--- config.mk ---
export PLATFORM = asap7
export DESIGN_NAME = pipeline_controller
export DESIGN_NICKNAME = d
export VERILOG_FILES = /design/src/rtl/pipeline_controller_pkg.sv /design/src/rtl/pipeline_controller_hazard_detect.sv /design/src/rtl/pipeline_controller.sv
export SDC_FILE = /design/constraint.sdc
export NUM_CORES = 1
export LEC_CHECK = 0
export BUFFER_PORTS_ARGS = -buffer_cell BUFx2_ASAP7_75t_R
export CORE_UTILIZATION = 40
export CORNER = TC
export DETAILED_ROUTE_END_ITERATION = 16
export GPL_TIMING_DRIVEN = 0
export PLACE_DENSITY = 0.71
export SETUP_SLACK_MARGIN = 5.0
export SKIP_CTS_REPAIR_TIMING = 1
export SLEW_MARGIN = 15
export SYNTH_ARGS = -nofsm -noshare
export SYNTH_HDL_FRONTEND = slang
export SYNTH_SLANG_ARGS = --single-unit
--- constraint.sdc ---
# times in ps, capacitances in fF
create_clock -name clk -period 320 [get_ports clk]
set_input_delay 16 -clock clk [delete_from_list [all_inputs] [get_ports clk]]
set_output_delay 16 -clock clk [all_outputs]
set_load 0.5 [all_outputs]
--- src/rtl/pipeline_controller_pkg.sv ---
// Shared definitions for the pipeline controller: register address width and
// the controller state encoding.
package pipeline_controller_pkg;
  localparam int REG_ADDRESS_LEN = 4;

  typedef enum logic {
    RUN      = 1'b0,
    MEM_WAIT = 1'b1
  } state_e;
endpackage

--- src/rtl/pipeline_controller_hazard_detect.sv ---
// Combinational RAW hazard check for the two ID-stage sources against EXE/MEM
// destinations; with forwarding on, only a load-use in EXE can stall.
module hazard_detect
  import pipeline_controller_pkg::*;
(
  input  logic [REG_ADDRESS_LEN-1:0] src1,
  input  logic [REG_ADDRESS_LEN-1:0] src2,
  input  logic                       two_src,
  input  logic                       ignore_hazard,
  input  logic [REG_ADDRESS_LEN-1:0] exe_dest,
  input  logic [REG_ADDRESS_LEN-1:0] mem_dest,
  input  logic                       exe_wb_en,
  input  logic                       mem_wb_en,
  input  logic                       exe_mem_read,
  input  logic                       forward_en,
  output logic                       data_hazard
);
  localparam int NSRC = 2;

  logic [NSRC-1:0][REG_ADDRESS_LEN-1:0] src;
  logic [NSRC-1:0]                      src_vld;
  logic [NSRC-1:0]                      exe_hit;
  logic [NSRC-1:0]                      mem_hit;
  logic                                 raw_hit;
  logic                                 load_use;

  assign src     = {src2, src1};
  assign src_vld = {two_src, 1'b1};

  for (genvar s = 0; s < NSRC; s++) begin : g_src
    assign exe_hit[s] = src_vld[s] && (src[s] == exe_dest) && exe_wb_en;
    assign mem_hit[s] = src_vld[s] && (src[s] == mem_dest) && mem_wb_en;
  end

  assign raw_hit     = |exe_hit || |mem_hit;
  assign load_use    = exe_mem_read && |exe_hit;
  assign data_hazard = !ignore_hazard && (forward_en ? load_use : raw_hit);
endmodule

--- src/rtl/pipeline_controller.sv ---
// Pipeline stall/flush controller: memory-wait FSM, branch flush, data-hazard
// bubble, plus saturating stall/flush performance counters.
module pipeline_controller
  import pipeline_controller_pkg::*;
#(
  parameter int CNT_W = 16
) (
  input  logic                       clk,
  input  logic                       rst,
  input  logic [REG_ADDRESS_LEN-1:0] src1,
  input  logic [REG_ADDRESS_LEN-1:0] src2,
  input  logic                       two_src,
  input  logic                       ignore_hazard,
  input  logic [REG_ADDRESS_LEN-1:0] exe_dest,
  input  logic [REG_ADDRESS_LEN-1:0] mem_dest,
  input  logic                       exe_wb_en,
  input  logic                       mem_wb_en,
  input  logic                       exe_mem_read,
  input  logic                       forward_en,
  input  logic                       branch_taken,
  input  logic                       mem_req,
  input  logic                       mem_ready,
  output logic                       hazard,
  output logic                       if_freeze,
  output logic                       id_freeze,
  output logic                       exe_freeze,
  output logic                       mem_freeze,
  output logic                       if_flush,
  output logic                       id_flush,
  output logic [CNT_W-1:0]           stall_cnt,
  output logic [CNT_W-1:0]           flush_cnt,
  output logic                       mem_wait
);
  state_e           state_q, state_d;
  logic [CNT_W-1:0] stall_cnt_q, stall_cnt_d;
  logic [CNT_W-1:0] flush_cnt_q, flush_cnt_d;
  logic             data_hazard;
  logic             any_freeze;

  hazard_detect u_hazard (
    .src1          (src1),
    .src2          (src2),
    .two_src       (two_src),
    .ignore_hazard (ignore_hazard),
    .exe_dest      (exe_dest),
    .mem_dest      (mem_dest),
    .exe_wb_en     (exe_wb_en),
    .mem_wb_en     (mem_wb_en),
    .exe_mem_read  (exe_mem_read),
    .forward_en    (forward_en),
    .data_hazard   (data_hazard)
  );

  // Priority: memory wait > branch flush > data hazard > idle.
  always_comb begin
    state_d    = state_q;
    hazard     = 1'b0;
    if_freeze  = 1'b0;
    id_freeze  = 1'b0;
    exe_freeze = 1'b0;
    mem_freeze = 1'b0;
    if_flush   = 1'b0;
    id_flush   = 1'b0;
    mem_wait   = 1'b0;
    if (rst) begin
      unique case (state_q)
        MEM_WAIT: begin
          mem_wait = 1'b1;
          if (mem_ready) begin
            state_d = RUN;
          end else begin
            if_freeze  = 1'b1;
            id_freeze  = 1'b1;
            exe_freeze = 1'b1;
            mem_freeze = 1'b1;
          end
        end
        default: begin
          if (mem_req && !mem_ready) begin
            state_d    = MEM_WAIT;
            if_freeze  = 1'b1;
            id_freeze  = 1'b1;
            exe_freeze = 1'b1;
            mem_freeze = 1'b1;
          end else if (branch_taken) begin
            if_flush = 1'b1;
            id_flush = 1'b1;
          end else if (data_hazard) begin
            hazard    = 1'b1;
            if_freeze = 1'b1;
          end
        end
      endcase
    end
  end

  assign any_freeze = if_freeze | id_freeze | exe_freeze | mem_freeze;

  always_comb begin
    stall_cnt_d = stall_cnt_q;
    flush_cnt_d = flush_cnt_q;
    if (any_freeze && (stall_cnt_q != '1)) stall_cnt_d = stall_cnt_q + CNT_W'(1);
    if (if_flush && (flush_cnt_q != '1))   flush_cnt_d = flush_cnt_q + CNT_W'(1);
  end

  always_ff @(posedge clk or negedge rst) begin
    if (!rst) begin
      state_q     <= RUN;
      stall_cnt_q <= '0;
      flush_cnt_q <= '0;
    end else begin
      state_q     <= state_d;
      stall_cnt_q <= stall_cnt_d;
      flush_cnt_q <= flush_cnt_d;
    end
  end

  assign stall_cnt = stall_cnt_q;
  assign flush_cnt = flush_cnt_q;
endmodule

* Yosys cells after proc, flatten, opt, wreduce, memory -nomap -nowiden
Cells that the tools add are included.
Storage, ports and cells: register bits after elaboration 33, input port bits 27
Operators by class: add/subtract/negate cells 2, eq/ne operators 6, muxes and demuxes 19, bitwise logic cells 3, reductions and logical operators 16
Operator list (number):
- $add 16x1->16 const B | 2
- $ne 16x16->1 const B | 2
- $mux 1 | 19
- $eq 4x4->1 | 4
- $logic_and 1x1->1 | 11
- $reduce_or 2->1 | 2
- $or 1x1->1 | 3
- $logic_not 1->1 | 2
- $logic_or 1x1->1 | 1

* Longest topological paths before layout
Gate-level depths: netlist of run 1.
word-level depth 16, depth in mapped cells 8, gate-level depth less buffers 6

* Modules after synthesis
From an unflattened synthesis of run 1, not the netlist that was laid out.
Second synthesis, totals: cell total of the unflattened synthesis 205, area total of the unflattened synthesis 29.422 µm²
Modules (own cells, without submodules):
- pipeline_controller | times used 1, cells an instance 177, area each 25.719 µm², seq. area each 12.510 µm²
- hazard_detect | times used 1, cells an instance 28, area each 3.703 µm², seq. area each 0.000 µm²

* Worst setup path after synthesis of run 1
No wires, ideal clock.
path type register to register, start register stall_cnt_q[1], in the netlist stall_cnt[1], end register stall_cnt_q[4], in the netlist stall_cnt[4], library setup time 28.6 ps, data arrival time 321.8 ps, setup slack -30.4 ps, stages on the path, launching flop included 7, clock period less this slack 350.4 ps, path through DFFASRHQNx1 OR5x1 OR5x1 OR5x1 BUFx3 OA211x2 XNOR2x1
On the way: cells in the longest elaborated chain, start to end 2, elaborated cells between the ends (all ways) 3, those cells by class 1 x add/sub; 1 x eq/ne; 1 x reduce/logical
Ends and longest elaborated chain:
- start, declared | line pipeline_controller.sv:35 | logic [CNT_W-1:0] stall_cnt_q, stall_cnt_d;
- start signal, assigned | line pipeline_controller.sv:113 | stall_cnt_q <= stall_cnt_d;
- parallel branches: the longest is 2 deep, another holds $add 16x1->16
Several ways; the timed one is not identified. A chain may end at the register's enable or synchronous reset.

* Worst setup path in the final report of run 1
start register stall_cnt_q[4], in the netlist stall_cnt[4], end register stall_cnt_q[3], in the netlist stall_cnt[3]
On the way: cells in the longest elaborated chain, start to end 2
Ends and longest elaborated chain:
- $ne 16x16->1 | line pipeline_controller.sv:102 | if (any_freeze && (stall_cnt_q != '1)) stall_cnt_d = stall_cnt_q + CNT_W'(1);
- $logic_and 1x1->1 | line pipeline_controller.sv:102
No other way between the ends.

==> run metrics, run 1 <==
outcome finished with violations; failing checks negative setup slack; Yosys reg bits 33; Worst EP arrival 376 ps; M3 Routed Length 266 um; Register Area 12.51 um^2; Clock transition at path regs 29 ps; Tot GR Track Use 6.140%; unrepaired setup endpoints after global routing yes; Rel. slew slack 55.01%; period utilization 107.4%; maximum vdd drop 0.002787 V; sequential-to-total area share from yosys stat 40.66%; drt initial violations 61; Area Overhead vs Synth 30.57%; clock latency at the later pin of the worst-skew pair 50 ps; WL M4 69 um; CORE AREA 75.12 um^2; grt ovf 0; achievable frequency 2909 MHz; CP startpoint kind register; Vias 2188; io pins 67; CTS tree done; WL/cell 1.444 um; first-pass GRT wire length 913 um; Final setup viols 13; leakage power 30.70 nW; fraction of layout cells with a size suffix above 1 46.06%; Clock Skews 4.641 ps; area occupied by multi-input gates 15.51 um^2; final WL 569 um; clock tree buffer depth 2; Filler cells 423; number of library cell types mapped by synthesis 25; Hold Slack 12.40 ps; largest fanout on the critical path 10; Clock Tree Root BUFx2; Die X 10.77 um; vias in the first global route 2112; Pins Over Slew Limit 0; pin count of the biggest net entering global routing 39; synthesized area 30.76 um^2; Starting Density 40.96%; # DRC 0; # diodes 0; Crit Path Class register to register; Final min period 343.8 ps; crit end category register; Post-DP HPWL 449.7 um; Nets 358; row count 32; Post-DRT Antenna Nets 0; setup ws final -23.78 ps; total CTS buffers 5; M2 wire length 199 um; final hold violations 0; post-layout util 53.47%; Pre-antenna DRT Iters 3; Synth Instances 217; power density cells 11350 mW/mm^2; Data required, critical path 352 ps; Cells after DPL 379; Syn Area/Cell 0.1418 um^2; actual slew at the worst max-slew pin 144.0 ps; Die Area 116.0 um^2; PortBufs 66; Layout Cells excl Fill 394; routability cong. 0.5203; synth warn 1; Vert. Die Dim 10.77 um; Max Cap Viol 0; htree depth 2; Hold WC Path Type input pin to register; Via-to-Cell Ratio 5.553; CTS Sinks 33; Post-Route Setup TNS -235.6 ps
[registers in the layout, indices dropped and copies added, names as in the netlist]
register and cells:
flush_cnt 16, stall_cnt 16, state_q 1
[layer usage]
layer	vias to the layer above	global-route usage (%)	part of all wire, %
M6	0	0	0
M7	-	0	0
M3	110	11.88	47
M5	0	2.684	6.0
M2	1158	12.10	35
M1	880	-	-
M4	40	3.659	12
[per-stage QoR]
step	instance area [um^2]	power, mW	worst slack, ps
6_report	40.17	0.4561	-23.78
5_1_grt	40.17	0.4743	-30.18
4_1_cts	39.41	0.4437	-38.05
3_5_place_dp	38.84	0.3795	-36.73
3_3_place_gp	38.84	0.3769	-35.54
2_1_floorplan	32.16	0.3146	-18.58
[kinds of logic after synthesis]
family	count (synthesis)	share of synthesized area, %
compound gates	36	13.65
xor+xnor	38	20.24
buf+inv	56	8.768
flops	33	40.66
other cells	1	0.1422
simple gates	53	16.54
[area by class of cell]
cell class              instances  area share [%]
plain buffers                   8           1.488
clock buffers                   6           1.416
inverters                      48           5.227
multi-input cells             127           38.62
flip-flops and latches         33           31.14
well taps                      64           4.646
tie cells                      33           3.593
repair buffers                 75           13.87
[Yosys cell counts]
| cell type | instances | area share (%) |
|---|---|---|
| AND2x2 | 8 | 2.3 |
| AND3x1 | 2 | 0.57 |
| AND4x1 | 6 | 2.0 |
| AND5x1 | 1 | 0.38 |
| AO21x1 | 2 | 0.57 |
| AO22x1 | 2 | 0.85 |
| AO31x2 | 1 | 0.76 |
| AOI21x1 | 4 | 1.5 |
| BUFx2 | 7 | 1.7 |
| BUFx3 | 1 | 0.28 |
| DFFASRHQNx1 | 33 | 41 |
| INVx1 | 48 | 6.8 |
| NAND2x1 | 1 | 0.28 |
| NOR2x1 | 9 | 2.6 |
| NOR3x1 | 2 | 1.0 |
| OA211x2 | 14 | 5.3 |
| OA21x2 | 6 | 2.0 |
| OAI21x1 | 7 | 2.7 |
| OR2x2 | 5 | 1.4 |
| OR3x1 | 11 | 3.1 |
| OR4x1 | 3 | 1.0 |
| OR5x1 | 5 | 1.9 |
| TIEHIx1 | 1 | 0.14 |
| XNOR2x1 | 9 | 5.1 |
| XNOR2x2 | 29 | 15 |
[layout by cell type, fill, tap and decap left out, types with 3 or more instances in the layout]
cell type / netlist / layout
AND2x2: 8 / 8
AND4x1: 6 / 6
AOI21x1: 4 / 4
BUFx2: 7 / 80
BUFx3: 1 / 8
DFFASRHQNx1: 33 / 33
INVx1: 48 / 48
NOR2x1: 9 / 9
OA211x2: 14 / 14
OA21x2: 6 / 6
OAI21x1: 7 / 7
OR2x2: 5 / 5
OR3x1: 11 / 11
OR4x1: 3 / 3
OR5x1: 5 / 5
TIEHIx1: 1 / 33
XNOR2x1: 9 / 9
XNOR2x2: 29 / 29
[final timing paths]
| check | depth (start not counted) | startpoint | slack (ps) | endpoint |
|---|---|---|---|---|
| min in group asynchronous | 3 | rst | 29 | stall_cnt[9]$_DFFE_PN0P_ |
| setup reg to reg | 6 | stall_cnt[4]$_DFFE_PN0P_ | -24 | stall_cnt[3]$_DFFE_PN0P_ |
| max in group asynchronous | 3 | rst | 257 | flush_cnt[8]$_DFFE_PN0P_ |
| hold reg to reg | 1 | flush_cnt[15]$_DFFE_PN0P_ | 59 | flush_cnt[14]$_DFFE_PN0P_ |
| hold / removal | 4 | rst | 12 | state_q$_DFFE_PN0P_ |
| setup / recovery | 6 | stall_cnt[4]$_DFFE_PN0P_ | -24 | stall_cnt[3]$_DFFE_PN0P_ |
[worst max-delay path: stages (launching register included)]
cell,delay [ps]
DFFASRHQNx1,75
OR5x1,59
OR5x1,60
OR5x1,48
BUFx3,29
OA211x2,40
XNOR2x1,13
[power by group]
part           switching, mW  internal (mW)  total [mW]
logic                 0.0698          0.110       0.179
clock network         0.0369         0.0290      0.0659
registers             0.0491          0.162       0.211
Power figures use the tool's default switching activity.
==> inputs of run 2 (changes only) <==
- CORE_ASPECT_RATIO: default -> 1.2
==> run metrics, run 2 (synthesis gave the netlist of run 1 again) <==
DP Area 39.02 um^2; CTS tree done; crit end category register; Die Area 116.1 um^2; drt initial violations 54; Vert. Die Dim 11.61 um; M2 wire length 197 um; Starting Density 41.01%; setup ws final -19.13 ps; Hold WC Path Type input pin to register; grt ovf 0; Vias 2254; CTS Sinks 33; Crit Path Class register to register; htree depth 2; CP startpoint kind register; Clock transition at path regs 29 ps; post-layout util 54.13%; Final min period 339.1 ps; power density cells 11510 mW/mm^2; Area Overhead vs Synth 31.99%; Tot GR Track Use 6.252%; actual slew at the worst max-slew pin 144.8 ps; Post-DP HPWL 466.9 um; largest fanout on the critical path 10; WL/cell 1.462 um; fraction of layout cells with a size suffix above 1 46.55%; Clock Tree Root BUFx2; total CTS buffers 5; clock latency at the later pin of the worst-skew pair 49 ps; final hold violations 0; CORE AREA 75.01 um^2; # diodes 0; design area 40.61 um^2; Rel. slew slack 54.75%; Hold Slack 13.85 ps; Post-Route Setup TNS -190.0 ps; maximum vdd drop 0.002651 V; Post-DRT Antenna Nets 0; failing checks negative setup slack; Worst EP arrival 372 ps; row count 35; Clock Skews 4.269 ps; achievable frequency 2949 MHz; Pins Over Slew Limit 0; Max Cap Viol 0; first-pass GRT wire length 951 um; Nets 361; leading cell type in the layout, fill and taps excluded BUFx2; clock tree buffer depth 2; final WL 589 um; period utilization 106.0%; Data required, critical path 352 ps; Final setup viols 12; leakage power 31.06 nW; unrepaired setup endpoints after global routing yes; M3 Routed Length 301 um; pin count of the biggest net entering global routing 39; Via-to-Cell Ratio 5.593; vias in the first global route 2206; Die X 10.01 um; io pins 67; most frequent cells in the layout BUFx2 (80), INVx1 (48), DFFASRHQNx1 (33), TIEHIx1 (33), XNOR2x2 (29); outcome finished with violations; PortBufs 66; WL M4 64 um; dpl ws -36.04 ps; routability cong. 0.5389; # DRC 0; Pre-antenna DRT Iters 4
[run 2: final timing paths]
path	slack, ps	endpoint	start	depth (start not counted)
setup reg to reg	-19	stall_cnt[3]$_DFFE_PN0P_	stall_cnt[1]$_DFFE_PN0P_	6
max in group asynchronous	255	flush_cnt[11]$_DFFE_PN0P_	rst	3
setup / recovery	-19	stall_cnt[3]$_DFFE_PN0P_	stall_cnt[1]$_DFFE_PN0P_	6
hold reg to reg	60	flush_cnt[14]$_DFFE_PN0P_	flush_cnt[15]$_DFFE_PN0P_	1
hold / removal	14	state_q$_DFFE_PN0P_	rst	4
min in group asynchronous	27	stall_cnt[9]$_DFFE_PN0P_	rst	3
[run 2: stage by stage]
step / total power, mW / instances
after floorplan: 0.3146 / 249
after global placement: 0.3774 / 385
after detailed placement: 0.3812 / 385
after CTS: 0.4456 / 391
after global routing: 0.4854 / 403
final: 0.4672 / 403
[run 2: critical path: stages (launching register included)]
cell	delay, ps
DFFASRHQNx1	79
OR5x1	57
OR5x1	56
OR5x1	47
BUFx3	28
OA211x2	40
XNOR2x1	13
[run 2: layout make-up]
cell class	instances	area (um^2)
Timing Repair Buffer	78	5.832
Clock buffer	6	0.5686
Tap cell	70	2.041
Multi-Input combinational cell	127	15.51
Tie cell	33	1.443
Inverter	48	2.100
Fill cell	425	34.41
Sequential cell	33	12.51
Buffer	8	0.5978
[run 2: power breakdown]
group	internal (mW)	switching [mW]	total, mW
combinational	0.116	0.0724	0.188
clock	0.0291	0.0382	0.0673
sequential	0.162	0.0501	0.212
total	0.306	0.161	0.467
[run 2: metal layers]
metal  part of all wire (%)  track usage, %  vias to the layer above
M1                        -               -                      887
M2                       33           11.85                     1205
M3                       51           13.15                      131
M4                       11           3.028                       31
M5                      4.4           2.452                        0
M6                        0               0                        0
M7                        0               0                        -
==> inputs of run 3 (changes only) <==
==> constraint.sdc (replaced) <==
# times in ps, capacitances in fF
create_clock -name clk -period 320 [get_ports clk]
set_input_delay 64 -clock clk [delete_from_list [all_inputs] [get_ports clk]]
set_output_delay 64 -clock clk [all_outputs]
set_load 0.5 [all_outputs]
==> run metrics, run 3 (synthesis gave the netlist of run 1 again) <==
Final setup viols 14; Hold WC Path Type input pin to asynchronous set/reset pin; outcome finished with violations; CP startpoint kind register; leading cell type in the layout, fill and taps excluded BUFx2; post-layout util 55.43%; P_int 310.8 uW; Via-to-Cell Ratio 5.534; Starting Density 41.01%; Final min period 343.0 ps; Worst EP arrival 375 ps; Nets 365; Vert. Die Dim 11.61 um; drt initial violations 78; Die Area 116.1 um^2; clock tree buffer depth 2; # diodes 0; power density cells 11330 mW/mm^2; pin count of the biggest net entering global routing 39; total CTS buffers 5; vias in the first global route 2192; Data required, critical path 352 ps; Die X 10.01 um; Clk pwr share 14.2%; setup ws final -23.00 ps; Clock Skews 3.892 ps; Clock transition at path regs 28 ps; Rel. slew slack 71.46%; period utilization 107.2%; fraction of layout cells with a size suffix above 1 47.34%; CTS tree done; CORE AREA 75.01 um^2; Post-DRT Antenna Nets 0; maximum vdd drop 0.002926 V; first-pass GRT wire length 942 um; Clock Tree Root BUFx2; Area Overhead vs Synth 35.17%; CTS Sinks 33; Post-DP HPWL 464.8 um; failing checks negative setup slack; Power Total 471.2 uW; Vias 2258; Max Cap Viol 0; clock latency at the later pin of the worst-skew pair 50 ps; CP peak stage delay 73 ps; final WL 590 um; achievable frequency 2915 MHz; Pre-antenna DRT Iters 2; io pins 67; CP max-delay cell DFFASRHQNx1; row count 35; crit end category register; leakage power 33.22 nW; routability cong. 0.5321; Tot GR Track Use 6.225%; Pins Over Slew Limit 0; # DRC 0; largest fanout on the critical path 10; most frequent cells in the layout BUFx2 (71), INVx1 (48), DFFASRHQNx1 (33), TIEHIx1 (33), XNOR2x2 (29); CP dominant cell by count OR5x1; register share of total power 44.6%; htree depth 2; Crit Path Class register to register; WL/cell 1.446 um; unrepaired setup endpoints after global routing yes; final hold violations 0; Psw 160.3 uW; PortBufs 66; switching share of power 34.03%; actual slew at the worst max-slew pin 91.33 ps; grt ovf 0; Comb pwr share 41.1%; CP cell instances OR5x1 > OR5x1 > OR5x1 > BUFx3 > OA211x2 > XNOR2x1
## run 3: cell types whose count changed in the layout (fill, tap and decap cells not counted), sizes merged
cell and delta:
BUF +5
## run 3: cell type report
type	count	area [um^2]
Fill cell	426	33.43
Multi-Input combinational cell	127	15.51
Sequential cell	33	12.51
Timing Repair Buffer	84	6.838
Inverter	48	2.100
Tap cell	70	2.041
Tie cell	33	1.443
Clock buffer	7	0.6124
Buffer	6	0.5249
## run 3: stage by stage
stage	setup WS (ps)	setup TNS, ps	instances	cell area, um^2	hold slack, ps
after global routing	-29.26	-336.4	408	41.58	15.18
after global placement	-63.92	-1016	385	39.10	62.05
after floorplan	-18.58	-177.8	249	32.25	42.84
final	-23.00	-249.5	408	41.58	13.96
after CTS	-53.74	-650.5	392	39.72	40.49
after detailed placement	-65.25	-1055	385	39.10	62.16
## run 3: power by group through the flow
stage / Clock (mW) / Combinational, mW / Sequential, mW
CTS: 0.0693 / 0.160 / 0.217
finish: 0.0671 / 0.194 / 0.210
global route: 0.0734 / 0.205 / 0.213
global placement: 0 / 0.158 / 0.220
floorplan: 0 / 0.102 / 0.213
detailed placement: 0 / 0.160 / 0.221
## run 3: path summary, 6_finish.rpt
| path | start | to | slack (ps) | cells after the start |
|---|---|---|---|---|
| setup / recovery | stall_cnt[0]$_DFFE_PN0P_ | stall_cnt[3]$_DFFE_PN0P_ | -23 | 6 |
| hold / removal | rst | state_q$_DFFE_PN0P_ | 14 | 1 |
| setup reg to reg | stall_cnt[0]$_DFFE_PN0P_ | stall_cnt[3]$_DFFE_PN0P_ | -23 | 6 |
| hold reg to reg | flush_cnt[15]$_DFFE_PN0P_ | flush_cnt[14]$_DFFE_PN0P_ | 60 | 1 |
| max in group asynchronous | rst | flush_cnt[5]$_DFFE_PN0P_ | 275 | 1 |
| min in group clk | flush_cnt[15]$_DFFE_PN0P_ | flush_cnt[14]$_DFFE_PN0P_ | 60 | 1 |
## run 3: worst max-delay path, delay by kind of cell (launching register included)
| family | cells | cell delay, ps |
|---|---|---|
| AO/OA/AOI/OAI | 1 | 41 |
| XOR/XNOR | 1 | 14 |
| buffers and inverters | 1 | 28 |
| flip-flops | 1 | 73 |
| AND/OR/NAND/NOR | 3 | 168 |
## run 3: layer usage
layer / up-vias / wire length [um] / track usage (%)
M7: - / 0 / 0
M6: 0 / 0 / 0
M5: 0 / 28 / 2.633
M4: 32 / 62 / 3.239
M3: 126 / 301 / 12.99
M2: 1206 / 198 / 11.54
M1: 894 / - / -
